File: config.mk
export PLATFORM = ihp-sg13g2
export DESIGN_NAME = fisr_newton_sequencer
export DESIGN_NICKNAME = d
export VERILOG_FILES = /design/src/rtl/fisr_newton_sequencer.sv
export SDC_FILE = /design/constraint.sdc
export NUM_CORES = 1
export LEC_CHECK = 0
export CAP_MARGIN = 20
export CORE_AREA = 18 18 192 195
export CTS_CLUSTER_SIZE = 8
export DETAILED_ROUTE_END_ITERATION = 12
export DIE_AREA = 0 0 210 213
export DONT_BUFFER_PORTS = 1
export GPL_TIMING_DRIVEN = 0
export PLACE_DENSITY = 0.82
export SETUP_SLACK_MARGIN = 0.2
export SLEW_MARGIN = 10
export SYNTH_ARGS = -nofsm -noshare
export SYNTH_HDL_FRONTEND = slang
export SYNTH_SLANG_ARGS = --single-unit
File: constraint.sdc
create_clock -name CLK -period 1.7 [get_ports CLK]
set_clock_uncertainty 0.1 [all_clocks]
set_input_delay 0.17 -clock CLK [delete_from_list [all_inputs] [get_ports CLK]]
set_output_delay 0.17 -clock CLK [all_outputs]
set_load 0.005 [all_outputs]
File: src/rtl/fisr_newton_sequencer.sv
`default_nettype none
// ---------------------------------------------------------------------------
// fisr_newton_sequencer : magic-constant guess plus ITER Newton-Raphson steps
// for 1/sqrt(x), issued to a shared float32 multiplier and subtractor.
// Revision: 1.0
// ---------------------------------------------------------------------------
module fisr_newton_sequencer #(
    parameter int unsigned ITER  = 1,
    parameter logic [31:0] MAGIC = 32'h5F3759DF
) (
    input  logic        CLK,
    input  logic        RST,
    input  logic        start,
    input  logic [31:0] x_in,
    output logic        busy,
    output logic        done,
    output logic [31:0] result,
    output logic        exc,
    output logic        mul_req,
    output logic [31:0] mul_a,
    output logic [31:0] mul_b,
    input  logic        mul_ack,
    input  logic [31:0] mul_p,
    output logic        sub_req,
    output logic [31:0] sub_a,
    output logic [31:0] sub_b,
    input  logic        sub_ack,
    input  logic [31:0] sub_d
);
    localparam logic [31:0] C_HALF         = 32'h3F000000;
    localparam logic [31:0] C_THREE_HALVES = 32'h3FC00000;
    localparam logic [31:0] C_QNAN         = 32'h7FC00000;
    localparam logic [31:0] C_PINF         = 32'h7F800000;
    localparam logic [1:0]  C_ITER         = 2'(ITER);

    typedef enum logic [2:0] {
        S_IDLE, S_CLASS, S_HALF, S_SQ, S_MX, S_SUB, S_MY, S_DONE
    } state_t;

    state_t      state_q, state_d;
    logic [31:0] x_q, x_d, xh_q, xh_d, y_q, y_d, t_q, t_d;
    logic [31:0] result_q, result_d;
    logic [1:0]  cnt_q, cnt_d;
    logic        req_q, req_d, exc_q, exc_d;
    logic        w_op_mul, w_ack, w_nan;
    logic [31:0] w_res;
    logic [1:0]  w_cnt_inc;

    always_ff @(posedge CLK) begin
        if (RST) begin
            state_q  <= S_IDLE;
            x_q      <= '0;
            xh_q     <= '0;
            y_q      <= '0;
            t_q      <= '0;
            result_q <= '0;
            cnt_q    <= '0;
            req_q    <= 1'b0;
            exc_q    <= 1'b0;
        end else begin
            state_q  <= state_d;
            x_q      <= x_d;
            xh_q     <= xh_d;
            y_q      <= y_d;
            t_q      <= t_d;
            result_q <= result_d;
            cnt_q    <= cnt_d;
            req_q    <= req_d;
            exc_q    <= exc_d;
        end
    end

    assign w_op_mul  = (state_q == S_HALF) || (state_q == S_SQ) ||
                       (state_q == S_MX)   || (state_q == S_MY);
    assign w_ack     = w_op_mul ? mul_ack : sub_ack;
    assign w_res     = w_op_mul ? mul_p : sub_d;
    assign w_nan     = (x_q[30:23] == 8'hFF) && (x_q[22:0] != '0);
    assign w_cnt_inc = cnt_q + 2'd1;

    assign mul_req = req_q & w_op_mul;
    assign sub_req = req_q & (state_q == S_SUB);
    assign busy    = (state_q != S_IDLE) && (state_q != S_DONE);
    assign done    = (state_q == S_DONE);
    assign result  = result_q;
    assign exc     = exc_q;

    // t_q carries t1, t2 and t3 in turn; each is consumed by the next operation.
    always_comb begin
        mul_a = '0;
        mul_b = '0;
        sub_a = '0;
        sub_b = '0;
        case (state_q)
            S_HALF:  begin mul_a = x_q;  mul_b = C_HALF; end
            S_SQ:    begin mul_a = y_q;  mul_b = y_q;    end
            S_MX:    begin mul_a = xh_q; mul_b = t_q;    end
            S_SUB:   begin sub_a = C_THREE_HALVES; sub_b = t_q; end
            S_MY:    begin mul_a = y_q;  mul_b = t_q;    end
            default: ;
        endcase
    end

    always_comb begin
        state_d  = state_q;
        x_d      = x_q;
        xh_d     = xh_q;
        y_d      = y_q;
        t_d      = t_q;
        result_d = result_q;
        cnt_d    = cnt_q;
        req_d    = req_q;
        exc_d    = exc_q;
        case (state_q)
            S_IDLE: begin
                if (start) begin
                    x_d     = x_in;
                    state_d = S_CLASS;
                end
            end
            S_CLASS: begin
                state_d = S_DONE;
                exc_d   = 1'b1;
                if (w_nan || (x_q[31] && (x_q[30:0] != '0))) begin
                    result_d = C_QNAN;
                end else if (x_q[30:23] == 8'h00) begin
                    result_d = C_PINF;
                end else if (x_q[30:23] == 8'hFF) begin
                    result_d = '0;
                end else begin
                    y_d     = MAGIC - (x_q >> 1);
                    cnt_d   = '0;
                    exc_d   = 1'b0;
                    state_d = S_HALF;
                end
            end
            S_HALF, S_SQ, S_MX, S_SUB, S_MY: begin
                // Entry cycle presents operands with req low; req rises next.
                if (!req_q) begin
                    req_d = 1'b1;
                end else if (w_ack) begin
                    req_d = 1'b0;
                    case (state_q)
                        S_HALF:  begin xh_d = w_res; state_d = S_SQ;  end
                        S_SQ:    begin t_d  = w_res; state_d = S_MX;  end
                        S_MX:    begin t_d  = w_res; state_d = S_SUB; end
                        S_SUB:   begin t_d  = w_res; state_d = S_MY;  end
                        default: begin
                            y_d   = w_res;
                            cnt_d = w_cnt_inc;
                            if (w_cnt_inc < C_ITER) begin
                                state_d = S_SQ;
                            end else begin
                                result_d = w_res;
                                state_d  = S_DONE;
                            end
                        end
                    endcase
                end
            end
            S_DONE:  state_d = S_IDLE;
            default: state_d = S_IDLE;
        endcase
    end
endmodule
`default_nettype wire

==> results of run 1 <==
cells in the mapped netlist (17+ instances only):
library cell	number
sg13g2_o21ai_1	78
sg13g2_buf_4	22
sg13g2_dfrbpq_1	167
sg13g2_buf_1	99
sg13g2_nand2b_1	22
sg13g2_nor3_1	43
sg13g2_mux2_1	89
sg13g2_a21oi_1	118
sg13g2_inv_1	56
sg13g2_a22oi_1	68
sg13g2_nand2_1	172
sg13g2_a221oi_1	27
sg13g2_nor2_1	101
sg13g2_and2_1	72
sg13g2_buf_2	31
sg13g2_nand3_1	17
sg13g2_nand3b_1	19
repair_timing:
action                     4_1_cts
pin swaps                       64
gates resized for setup        347
hold buffers                    75
hold endpoints to repair        71
setup endpoints to repair      266
setup buffers                   74
kinds of logic after synthesis:
logic type	share of synthesized area, %
muxes	8.477
and+or+nand+nor	22.18
AOI/OAI and AO/OA	15.87
buffers and inverters	9.915
other	0.07619
xor gates and xnor gates	0.5334
DFF	42.94
stage by stage:
step                TNS [ps]  hold slack (ps)  setup WS, ps
floorplan                  0            175.8         194.0
CTS                        0            1.878         6.565
global placement      -298.6            177.9        -69.07
detailed placement    -51170            181.9        -491.4
==> PnR_summary.wiki, run 1 <==
{| class="wikitable"
! Metric !! Value
|-
| Status || stopped before the end
|-
| Last step reached || global routing (5_1_grt)
|-
| First Err || [ERROR DPL-0038] Utilization greater than 100%, impossible to legalize
|-
| Pin count of the biggest net entering global routing || 17
|-
| Cts bufs inserted || 49
|-
| Number of warning messages in the yosys log || 1
|-
| Die height || about 210 um
|-
| Clock Path Buffers || 3
|-
| Instance area after placement || between 20,000 and 25,000 um2
|-
| Synth Instances || approximately 1,300
|-
| Main synth FF type || sg13g2_dfrbpq_1
|-
| Count of distinct cell types in the synthesized netlist || 38
|-
| Flip-flop and latch count after synthesis || ~170
|-
| Chip Width || 210 um
|-
| Clock Root Buffer || sg13g2_buf_8
|-
| Deepest level of the CTS H-tree || 5
|-
| Last worst endpoint in the global-route repair_timing || result[18]$_SDFFE_PP0P_/D
|-
| IO buf count || 0
|-
| Gp weighted congestion || just under 0.6
|-
| Row count || 46
|-
| Sequential share of the synthesized area || between 40% and 50%
|-
| Yosys top cell area share || 42.94%
|-
| Top cell type by total area after synthesis || sg13g2_dfrbpq_1
|-
| Pin type at the end of the worst path || register data pin
|-
| Netlist area before placement || 19,050 um2
|-
| IO Count || 266
|-
| Initial Util || a little over three fifths
|-
| Cell total after placement || 1,569
|-
| Cell types with the largest area share after synthesis || sg13g2_dfrbpq_1, sg13g2_mux2_1, sg13g2_nand2_1, sg13g2_a21oi_1, sg13g2_a22oi_1
|-
| Clk sinks || around 170
|-
| Syn avg cell area || 14.82 um2
|-
| Post-detailed-placement half-perimeter wirelength || 47,510 um
|}
==> inputs of run 2 (changes only) <==
Settings changed: CORE_AREA 18 18 192 195 to 18 18 238 241, CTS_CLUSTER_SIZE 8 to not set, DIE_AREA 0 0 210 213 to 0 0 256 259, PLACE_DENSITY 0.82 to not set, PLACE_DENSITY_LB_ADDON set to 0.15, SETUP_SLACK_MARGIN 0.2 to not set.
==> run 2 against run 1 <==
Against the previous run:
- synthesized cell count unchanged
- area after synthesis unchanged
- the flow now finishes, with violations (fanout limit)
==> PnR_summary.wiki, run 2 <==
{| class="wikitable"
! Metric !! Value
|-
| Insertion delay to the later sink of the worst-skew pair || about 380 ps
|-
| Die height || 259 um (was 213 um)
|-
| Clk sinks || 167 (unchanged)
|-
| Startpoint types || register
|-
| Netlist area before placement || 19,050 um2 (unchanged)
|-
| Category of the worst setup path capture point || primary output
|-
| Standby leakage power || roughly 1600 nW
|-
| Final routed DRC violation total || 0
|-
| Clk pwr share || 22.3%
|-
| Global-route total usage across every layer || roughly an eighth
|-
| Routing usage on Metal3 || 21.17%
|-
| Vias per inst || about 6
|-
| Clock Root Buffer || sg13g2_buf_8 (unchanged)
|-
| Relative slew slack || between 80 and 90%
|-
| Count of distinct cell types in the synthesized netlist || 38 (unchanged)
|-
| Flip-flop and latch count after synthesis || 167 (unchanged)
|-
| Most frequent cell after synthesis || sg13g2_nand2_1 (unchanged)
|-
| Most frequent cells after synthesis || sg13g2_nand2_1, sg13g2_dfrbpq_1, sg13g2_a21oi_1, sg13g2_nor2_1, sg13g2_buf_1 (unchanged)
|-
| Final Routed Wirelength || 66,450 um
|-
| Metal2 GRT Util || between 30% and 40%
|-
| Count of endpoints failing hold in the final timing report || 0
|-
| WL Metal3 || ~30,000 um
|-
| Worst Setup EP || mul_a[0]
|-
| Synth-to-layout area growth || 38.22%
|-
| Congestion Overflow GR || 0
|-
| Number of global-route vias before repair || around 11,000
|-
| Routed wirelength normalized by instance count || between 30 and 40 um
|-
| Layout cell share with drive strength beyond 1 || between 10% and 20%
|-
| Hold Crit Class || in -> reg
|-
| Cell types with the largest area share after synthesis || sg13g2_dfrbpq_1, sg13g2_mux2_1, sg13g2_nand2_1, sg13g2_a21oi_1, sg13g2_a22oi_1 (unchanged)
|-
| Core area || slightly below 50,000 um2
|-
| Deepest level of the CTS H-tree || 5 (unchanged)
|-
| Diode insertion count for antenna repair || 0
|-
| Post-layout minimum cycle time || between 1500 and 2000 ps
|-
| Status || complete, but fails checks (was stopped before the end)
|-
| Arrival time worst endpoint || 1430 ps
|-
| Cts bufs inserted || 49 (unchanged)
|-
| Pin count of the biggest net entering global routing || 17
|-
| Post-layout net count || about 1,900
|-
| Post-detailed-placement half-perimeter wirelength || 52,820 um (was 47,510 um)
|-
| Setup crit start || state_q[1]$_SDFFE_PP0P_
|-
| Length of routed Metal4 wiring || 4029 um
|-
| Vias || between 10,000 and 15,000
|-
| Number of warning messages in the yosys log || 1 (unchanged)
|-
| Max Freq || 588.8 MHz
|-
| Row count || 58 (was 46)
|-
| Yosys top cell area share || 42.94% (unchanged)
|-
| Max-fanout violation count || 1
|-
| Global-route wire length before repair || between 90,000 and 100,000 um
|-
| Violations in the final reports || fanout limit
|-
| Slew of the pin with the lowest slew margin || roughly 340 ps
|-
| Cell total after placement || 1,570 (was 1,569)
|-
| Violation count after the first detailed-routing iteration || roughly 930
|-
| Tap cell count || 0
|-
| Gp weighted congestion || 0.5602 (was 0.5845)
|-
| Required arrival time at the worst endpoint || roughly 1400 ps
|-
| Most frequent standard cell in the layout excluding fill and tap cells || sg13g2_tiehi
|-
| Maximum vdd ir drop || 18,760 uV
|-
| IO Count || 266 (unchanged)
|-
| Drt first pass iters || 5
|-
| Wire length on Metal2 || roughly 32,000 um
|-
| Internal reg-to-reg setup slack || about 10 ps
|-
| Antenna violations before repair || 1
|-
| Worst setup path category || reg -> out
|-
| Syn avg cell area || 14.82 um2 (unchanged)
|-
| Routing layer with the top usage in global route || Metal2
|-
| Most frequent cells in the layout || sg13g2_tiehi, sg13g2_nand2_1, sg13g2_dfrbpq_1
|-
| Initial Util || 39.62% (was 63.06%)
|-
| Top fanout value on the critical path || 8
|-
| Clock-pin slew on the worst setup and hold paths || roughly 30 ps
|-
| Clock Path Buffers || 3 (unchanged)
|-
| Die Area || between 60,000 and 70,000 um2
|-
| Synth Instances || 1,286 (unchanged)
|-
| Combinational cell fraction of total power || roughly two fifths
|-
| Sequential share of the synthesized area || 42.94% (unchanged)
|-
| Clock tree from TritonCTS || done
|-
| Startpoint of the worst-slack reg-to-reg timing path || x_q[29]$_SDFFE_PP0P_
|-
| Net switching power || approximately 0.006 W
|-
| Chip Width || 256 um (was 210 um)
|-
| Logic depth of the worst register-to-register path || 12
|-
| Max_cap viols || 0
|-
| Final setup violation count || 0
|-
| Internal power contribution || ~0.013 W
|-
| RSZ-0062 raised after global routing || yes
|-
| Pwr per Cell Area || ~720 nW/um2
|-
| Metal4 layer usage reported by global route || less than 1%
|-
| Main synth FF type || sg13g2_dfrbpq_1 (unchanged)
|-
| Sequential Power Share || 36.1%
|-
| Number of antenna-violating nets in the routed design || 0
|-
| Setup tns final || 0 ps
|-
| Switch share || 32.10%
|-
| Max Transition Viols Final || 0
|-
| IO buf count || 0 (unchanged)
|-
| Portion of the clock cycle consumed by the worst path in the final layout || about 100%
|-
| Capture point of the worst reg-to-reg path || result[22]$_SDFFE_PP0P_
|-
| Top cell type by total area after synthesis || sg13g2_dfrbpq_1 (unchanged)
|-
| Fin cells || around 1,800
|}
[run 2: worst min-delay path by stage]
stage                     cells past startpoint  slack [ps]      start                     end
after CTS                                     3           2   sub_d[6]     t_q[6]$_SDFFE_PP0P_
after global routing                          3           8   sub_d[0]  result[0]$_SDFFE_PP0P_
after floorplan                               2         180    x_in[0]     x_q[0]$_SDFFE_PP0P_
after global placement                        2         180   x_in[12]    x_q[12]$_SDFFE_PP0P_
after detailed placement                      2         180   x_in[16]    x_q[16]$_SDFFE_PP0P_
final                                         3          20  mul_p[28]    t_q[28]$_SDFFE_PP0P_
[run 2: timing repair]
item | CTS | global route
endpoints found under the hold margin | 68 | 0
hold buffers | 77 | 0
resized for setup | 216 | 121
cloned | 0 | 0
endpoints found under the setup margin | 229 | 235
pin swaps | 23 | 38
setup buffers | 46 | 35
[run 2: through the flow]
stage          worst slack [ps]  power [W]  util (%)  instance area (um2)  hold WS, ps
2_1_floorplan             170.7    0.01019         -                20420        175.8
3_5_place_dp             -668.2    0.01260     43.90                21110        181.6
4_1_cts                  -34.23    0.01804     52.67                25330        1.976
3_3_place_gp             -238.9    0.01211     42.47                20420        179.8
5_1_grt                  -68.41    0.01961     54.76                26340        8.422
6_report                  1.620    0.01886     54.76                26340        15.25
[run 2: layer usage]
layer / part of all wire (%) / up-vias
Metal1: - / 5262
Metal2: 49 / 5084
Metal3: 45 / 492
Metal4: 6.1 / 18
Metal5: 0.17 / -
[run 2: cell type report]
type                            instances  area [um2]
Buffer                                154        1972
Clock buffer                           49        1504
Clock inverter                          7       38.10
Fill cell                            2683       21760
Inverter                               56       304.8
Multi-Input combinational cell        897        9125
Sequential cell                       167        8203
Tie cell                              191        1386
Timing Repair Buffer                  249        3803
[run 2: power groups by stage]
stage	Combinational, W	Clock, W	Sequential (W)
after floorplan	0.00361	0	0.00659
after global routing	0.00836	0.00439	0.00686
final	0.00785	0.00420	0.00681
after CTS	0.00706	0.00421	0.00677
after detailed placement	0.00582	0	0.00678
after global placement	0.00534	0	0.00676
[run 2: kinds of logic (layout without fill, tap and decap cells)]
group	after synthesis	after routing	share of synthesized area [%]
mux	89	89	8.477
simple gates	501	501	22.18
flops	167	167	42.94
other cells	2	191	0.07619
compound gates	300	300	15.87
buf+inv	220	515	9.915
xor+xnor	7	7	0.5334
[run 2: critical path, stage by stage (launching register included)]
cell,delay [ps]
sg13g2_dfrbpq_2,220
sg13g2_nor2b_2,140
sg13g2_buf_8,100
sg13g2_and2_2,150
sg13g2_buf_2,140
sg13g2_buf_4,150
sg13g2_nand2_1,70
sg13g2_o21ai_1,90
Power figures use the tool's default switching activity.
==> inputs of run 3 (changes only) <==
Settings changed: GPL_TIMING_DRIVEN 0 to not set.
==> run 3 against run 2 <==
Against the previous run:
- the flow finishes with violations (hold timing, fanout limit)
- global-route usage down 2.4 points
- count of clock-buffer cells in the layout is the same
- cell count fell by 8.2%
- via count is 10% lower
- register-to-register slack better by 50 ps
- fmax grew 3.5%
- highest routed layer unchanged
- design area fell by 11%
- setup slack improved by 57 ps
- utilization shrank 5.9 points
- first-iteration DRC count is 43% lower
- sequential share of layout area grew 3.7 points
==> PnR_summary.wiki, run 3 (synthesis results as in run 2) <==
{| class="wikitable"
! Metric !! Value
|-
| WL Metal3 || 24,920 um (was 30,010 um)
|-
| Slowest cell on the critical path || sg13g2_dlygate4sd3_1 (was sg13g2_dfrbpq_2)
|-
| Hold Crit Class || in -> reg (unchanged)
|-
| Most frequent standard cell in the layout excluding fill and tap cells || sg13g2_nand2_1 (was sg13g2_tiehi)
|-
| Count of endpoints failing hold in the final timing report || 31 (was 0)
|-
| Clk sinks || 167 (unchanged)
|-
| IO buf count || 0 (unchanged)
|-
| Clock-pin slew on the worst setup and hold paths || 30 ps (about the same)
|-
| Insertion delay to the later sink of the worst-skew pair || 390 ps (was 380 ps)
|-
| Crit path setup slack, layout || 58.35 ps (was 1.620 ps)
|-
| Gp weighted congestion || 0.5522 (was 0.5602)
|-
| Chip Width || 256 um (unchanged)
|-
| Congestion Overflow GR || 0 (unchanged)
|-
| Pwr per Cell Area || 708.7 nW/um2 (was 716.1 nW/um2)
|-
| Initial Util || 39.62% (unchanged)
|-
| Category of the worst setup path capture point || register (was primary output)
|-
| Cell mode on critical path || sg13g2_buf_1
|-
| Deepest level of the CTS H-tree || 5 (unchanged)
|-
| Slew of the pin with the lowest slew margin || 378.6 ps (was 341.8 ps)
|-
| Final routed DRC violation total || 0 (unchanged)
|-
| Clock tree from TritonCTS || done (unchanged)
|-
| Diode insertion count for antenna repair || 0 (unchanged)
|-
| Tap cell count || 0 (unchanged)
|-
| Final Routed Wirelength || 54,840 um (was 66,450 um)
|-
| RSZ-0062 raised after global routing || yes (unchanged)
|-
| Cts bufs inserted || 49 (unchanged)
|-
| Pin count of the biggest net entering global routing || 132 (was 17)
|-
| Length of routed Metal4 wiring || 1690 um (was 4029 um)
|-
| Cell total after placement || 1,496 (was 1,570)
|-
| Pre-CTS worst setup slack || 36.42 ps (was -668.2 ps)
|-
| Clock Root Buffer || sg13g2_buf_8 (unchanged)
|-
| Violations in the final reports || hold timing, fanout limit (was fanout limit)
|-
| CP Cell Sequence || buf_2, and3_1, nand2b_1, buf_1, buf_1, nand2_1, a21oi_1, dlygate4sd3_1 (was nor2b_2, buf_8, and2_2, buf_2, buf_4, nand2_1, o21ai_1)
|-
| Row count || 58 (unchanged)
|-
| Overall Power || 0.01667 W (was 0.01886 W)
|-
| Maximum vdd ir drop || 10,490 uV (was 18,760 uV)
|-
| Relative slew slack || 84.90% (was 86.37%)
|-
| Global-route total usage across every layer || 10.44% (was 12.82%)
|-
| Fraction of the core area covered by cells at the end of the flow || 48.91% (was 54.76%)
|-
| Die height || 259 um (unchanged)
|-
| Startpoint types || register (unchanged)
|-
| Worst setup path category || reg -> reg (was reg -> out)
|-
| Worst hold slack || -224.1 ps (was 15.25 ps)
|-
| Arrival time worst endpoint || 1810 ps (was 1430 ps)
|-
| Max Freq || 609.1 MHz (was 588.8 MHz)
|-
| Standby leakage power || 1655 nW (was 1553 nW)
|-
| Violation count after the first detailed-routing iteration || 528 (was 932)
|-
| Post-layout net count || 1,720 (was 1,866)
|-
| Synth-to-layout area growth || 23.45% (was 38.22%)
|-
| Most frequent cells in the layout || sg13g2_nand2_1, sg13g2_tiehi, sg13g2_dfrbpq_1 (was sg13g2_tiehi, sg13g2_nand2_1, sg13g2_dfrbpq_1)
|-
| Max Transition Viols Final || 0 (unchanged)
|-
| Vias per inst || 6.011 (was 6.133)
|-
| Antenna violations before repair || 0 (was 1)
|-
| Final setup violation count || 0 (unchanged)
|-
| Global-route wire length before repair || 77,030 um (was 91,360 um)
|-
| Core area || 48,090 um2 (unchanged)
|-
| Maximum cell stage delay along the critical path || 370 ps (was 220 ps)
|-
| Number of global-route vias before repair || 9,897 (was 10,630)
|-
| Max-fanout violation count || 3 (was 1)
|-
| Status || complete, but fails checks (unchanged)
|-
| Drt first pass iters || 5 (unchanged)
|-
| Wire length on Metal2 || 28,200 um (was 32,290 um)
|-
| Routed wirelength normalized by instance count || 33.77 um (was 37.54 um)
|-
| Vias || 9,762 (was 10,860)
|-
| Post-layout minimum cycle time || 1642 ps (was 1698 ps)
|-
| Max Used Layer || Metal5 (unchanged)
|-
| Max_cap viols || 0 (unchanged)
|-
| Clock Path Buffers || 3 (unchanged)
|-
| Die Area || 66,300 um2 (unchanged)
|-
| Required arrival time at the worst endpoint || 1870 ps (was 1430 ps)
|-
| Layout cell share with drive strength beyond 1 || 9.421% (was 16.84%)
|-
| Fin cells || 1,624 (was 1,770)
|-
| Top fanout value on the critical path || 7 (was 8)
|-
| IO Count || 266 (unchanged)
|-
| Portion of the clock cycle consumed by the worst path in the final layout || 96.57% (was 99.90%)
|-
| Number of antenna-violating nets in the routed design || 0 (unchanged)
|-
| Post-detailed-placement half-perimeter wirelength || 41,770 um (was 52,820 um)
|}
run 3: cell count changes in the layout (fill, tap and decap cells not counted), sizes merged:
cell / before / now
dlygate4sd2: 2 / 0
dlygate4sd3: 77 / 64
buf: 373 / 242
run 3: layout make-up:
cell class,count,area (um2)
Multi-Input combinational cell,897,9016
Clock buffer,49,1504
Fill cell,2895,24570
Timing Repair Buffer,257,3084
Sequential cell,167,8187
Tie cell,191,1386
Clock inverter,7,38.10
Inverter,56,304.8
run 3: routing by layer:
metal,vias to the layer above,track usage (%)
Metal2,4601,25.47
Metal5,-,0
Metal4,4,0.2053
Metal3,204,17.00
Metal1,4953,-
run 3: path summary, 6_finish.rpt:
kind,start,end,slack (ps),depth (start not counted)
setup / recovery,state_q[1]$_SDFFE_PP0P_,req_q$_SDFFE_PP0P_,60,8
hold / removal,RST,result[8]$_SDFFE_PP0P_,-220,1
setup reg to reg,state_q[1]$_SDFFE_PP0P_,req_q$_SDFFE_PP0P_,60,8
hold reg to reg,xh_q[26]$_SDFFE_PP0P_,xh_q[26]$_SDFFE_PP0P_,200,2
run 3: worst max-delay path: cells and delay by family, from the launching register on:
family	cells	cell delay (ps)
DFF	1	220
and+or+nand+nor	3	360
AOI/OAI and AO/OA	1	80
buffers and inverters	4	790
run 3: metrics by stage:
stage / cell area, um2 / setup TNS [ps]
floorplan: 20420 / 0
global placement: 20400 / 0
detailed placement: 20400 / 0
CTS: 22770 / 0
global route: 23520 / -16.58
finish: 23520 / 0
run 3: timing repair:
item	CTS	global route
resized for setup	51	37
pin swaps	4	9
setup buffers	1	4
hold buffers	40	27
hold endpoints to repair	133	108
setup endpoints to repair	101	132
run 3: power by group:
part	internal (W)	switching, W
Clock	0.00281	0.00139
Combinational	0.00241	0.00327
Sequential	0.00632	0.000474
==> inputs of run 4 (changes only) <==
--- a/config.mk
+++ b/config.mk
@@ -13,2 +13,3 @@
 export PLACE_DENSITY_LB_ADDON = 0.15
+export SETUP_SLACK_MARGIN = 0.2
 export SLEW_MARGIN = 10
--- a/constraint.sdc
+++ b/constraint.sdc
@@ -4,2 +4,2 @@
 set_output_delay 0.17 -clock CLK [all_outputs]
-set_load 0.005 [all_outputs]
+set_load 0.1 [all_outputs]
==> run 4 against run 3 <==
Against the previous run:
- the flow still finishes with violations (hold timing, fanout limit)
- fmax is 2.9% lower
- clock power hardly changed
- critical path depth is 1 lower
- non-clock buffer count is 180 higher
==> PnR_summary.wiki, run 4 (synthesis results as in run 2) <==
{| class="wikitable"
! Metric !! Value
|-
| Clk sinks || 167 (unchanged)
|-
| IO buf count || 0 (unchanged)
|-
| Routing usage on Metal3 || 17.41% (was 17.00%)
|-
| Congestion Overflow GR || 0 (unchanged)
|-
| Metal4 layer usage reported by global route || 0.4570% (was 0.2053%)
|-
| Worst setup path category || reg -> out (was reg -> reg)
|-
| Standby leakage power || 1511 nW (was 1655 nW)
|-
| Die Area || 66,300 um2 (unchanged)
|-
| Required arrival time at the worst endpoint || 1430 ps (was 1870 ps)
|-
| Post-layout minimum cycle time || 1690 ps (was 1642 ps)
|-
| Core area || 48,090 um2 (unchanged)
|-
| Max_cap viols || 0 (unchanged)
|-
| Diode insertion count for antenna repair || 0 (unchanged)
|-
| Chip Width || 256 um (unchanged)
|-
| Count of endpoints failing hold in the final timing report || 130 (was 31)
|-
| Most frequent standard cell in the layout excluding fill and tap cells || sg13g2_buf_8 (was sg13g2_nand2_1)
|-
| Status || complete, but fails checks (unchanged)
|-
| Routed wirelength normalized by instance count || 31.45 um (was 33.77 um)
|-
| Clock Root Buffer || sg13g2_buf_8 (unchanged)
|-
| Synth-to-layout area growth || 48.19% (was 23.45%)
|-
| Pin count of the biggest net entering global routing || 132 (unchanged)
|-
| RSZ-0062 raised after global routing || yes (unchanged)
|-
| Vias per inst || 5.843 (was 6.011)
|-
| Initial Util || 39.62% (unchanged)
|-
| Antenna violations before repair || 0 (unchanged)
|-
| Post-detailed-placement half-perimeter wirelength || 42,800 um (was 41,770 um)
|-
| Routing layer with the top usage in global route || Metal2 (unchanged)
|-
| Arrival time worst endpoint || 1420 ps (was 1810 ps)
|-
| Final setup violation count || 0 (unchanged)
|-
| Max Transition Viols Final || 0 (unchanged)
|-
| Most frequent cells in the layout || sg13g2_buf_8, sg13g2_tiehi, sg13g2_dfrbpq_1 (was sg13g2_nand2_1, sg13g2_tiehi, sg13g2_dfrbpq_1)
|-
| Row count || 58 (unchanged)
|-
| Startpoint types || register (unchanged)
|-
| Violation count after the first detailed-routing iteration || 538 (was 528)
|-
| Final Routed Wirelength || 56,740 um (was 54,840 um)
|-
| Post-layout net count || 1,900 (was 1,720)
|-
| Pwr per Cell Area || 698.0 nW/um2 (was 708.7 nW/um2)
|-
| Violations in the final reports || hold timing, fanout limit (unchanged)
|-
| Hold Crit Class || in -> reg (unchanged)
|-
| Number of global-route vias before repair || 10,550 (was 9,897)
|-
| Max-fanout violation count || 1 (was 3)
|-
| Setup tns final || 0 ps (unchanged)
|-
| Pre-CTS worst setup slack || 40.91 ps (was 36.42 ps)
|-
| Cts bufs inserted || 49 (unchanged)
|-
| Cell area after layout || 28,230 um2 (was 23,520 um2)
|-
| Global-route wire length before repair || 81,040 um (was 77,030 um)
|-
| Gp weighted congestion || 0.5633 (was 0.5522)
|-
| Clock tree from TritonCTS || done (unchanged)
|-
| Portion of the clock cycle consumed by the worst path in the final layout || 99.42% (was 96.57%)
|-
| Insertion delay to the later sink of the worst-skew pair || 380 ps (was 390 ps)
|-
| Metal2 GRT Util || 26.90% (was 25.47%)
|-
| Die height || 259 um (unchanged)
|-
| Drt first pass iters || 4 (was 5)
|-
| Clock-pin slew on the worst setup and hold paths || 30 ps (about the same)
|-
| Final routed DRC violation total || 0 (unchanged)
|-
| Instance area after placement || 23,210 um2 (was 20,400 um2)
|-
| Fraction of the core area covered by cells at the end of the flow || 58.71% (was 48.91%)
|-
| Deepest level of the CTS H-tree || 5 (unchanged)
|-
| Slew of the pin with the lowest slew margin || 482.6 ps (was 378.6 ps)
|-
| Vias || 10,540 (was 9,762)
|-
| Category of the worst setup path capture point || primary output (was register)
|-
| Max Freq || 591.7 MHz (was 609.1 MHz)
|-
| Tap cell count || 0 (unchanged)
|-
| Number of buffers inserted by hold repair at cts || 35 (was 40)
|-
| Worst hold slack || -235.5 ps (was -224.1 ps)
|-
| Clock Path Buffers || 3 (unchanged)
|-
| IO Count || 266 (unchanged)
|-
| Maximum vdd ir drop || 15,460 uV (was 10,490 uV)
|-
| Relative slew slack || 80.75% (was 84.90%)
|-
| Global-route total usage across every layer || 10.92% (was 10.44%)
|-
| Crit path setup slack, layout || 9.937 ps (was 58.35 ps)
|-
| Layout cell share with drive strength beyond 1 || 22.67% (was 9.421%)
|-
| Top fanout value on the critical path || 7 (unchanged)
|-
| Number of antenna-violating nets in the routed design || 0 (unchanged)
|}
[run 4: cell types whose count changed in the layout (fill, tap and decap cells not counted), sizes merged]
cell	previous run	this run
dlygate4sd3	64	35
buf	242	451
[run 4: where the power goes]
part	internal [W]	switching, W
Sequential	0.00632	0.000452
Combinational	0.00375	0.00498
Clock	0.00281	0.00139
[run 4: what timing repair did]
action,in CTS,in global routing
resized for setup,212,112
cloned,0,0
pin swaps,40,53
hold endpoints to repair,132,130
setup endpoints to repair,233,264
setup buffers,53,37
[run 4: critical path: stages, from the launching register on]
cell	delay [ps]
sg13g2_dfrbpq_2	200
sg13g2_nor2b_2	130
sg13g2_and2_2	200
sg13g2_buf_8	130
sg13g2_buf_8	80
sg13g2_nand2_2	40
sg13g2_o21ai_1	100
sg13g2_buf_8	170
[run 4: final cells by class]
type,count,area (um2)
clock inverter,7,38.10
clock buffer,49,1504
fill,2537,19860
tie,191,1386
multi-input combinational,897,9255
sequential,167,8197
inverter,56,315.7
timing repair buffer,437,7537
[run 4: worst paths after layout]
kind | startpoint | slack [ps] | cells past startpoint | to
worst min register to register | result[14]$_SDFFE_PP0P_ | 190 | 2 | result[14]$_SDFFE_PP0P_
worst min-delay path | RST | -240 | 1 | x_q[2]$_SDFFE_PP0P_
worst max-delay path | state_q[1]$_SDFFE_PP0P_ | 10 | 7 | mul_a[17]
worst max register to register | state_q[2]$_SDFFE_PP0P_ | 60 | 12 | xh_q[8]$_SDFFE_PP0P_
[run 4: metrics by stage]
| stage | hold WS [ps] | total power [W] | instances |
|---|---|---|---|
| after global placement | 177.1 | 0.01368 | 1623 |
| final | -235.5 | 0.01971 | 1804 |
| after detailed placement | 181.5 | 0.01374 | 1623 |
| after global routing | -200.8 | 0.02052 | 1804 |
| after floorplan | 175.8 | 0.01164 | 1475 |
| after CTS | -215.8 | 0.01913 | 1767 |
[run 4: per-layer routing]
metal | routed length, um | part of all wire [%]
Metal2 | 29500 | 52
Metal3 | 24920 | 44
Metal4 | 2307 | 4.1
Metal5 | 10 | 0.018
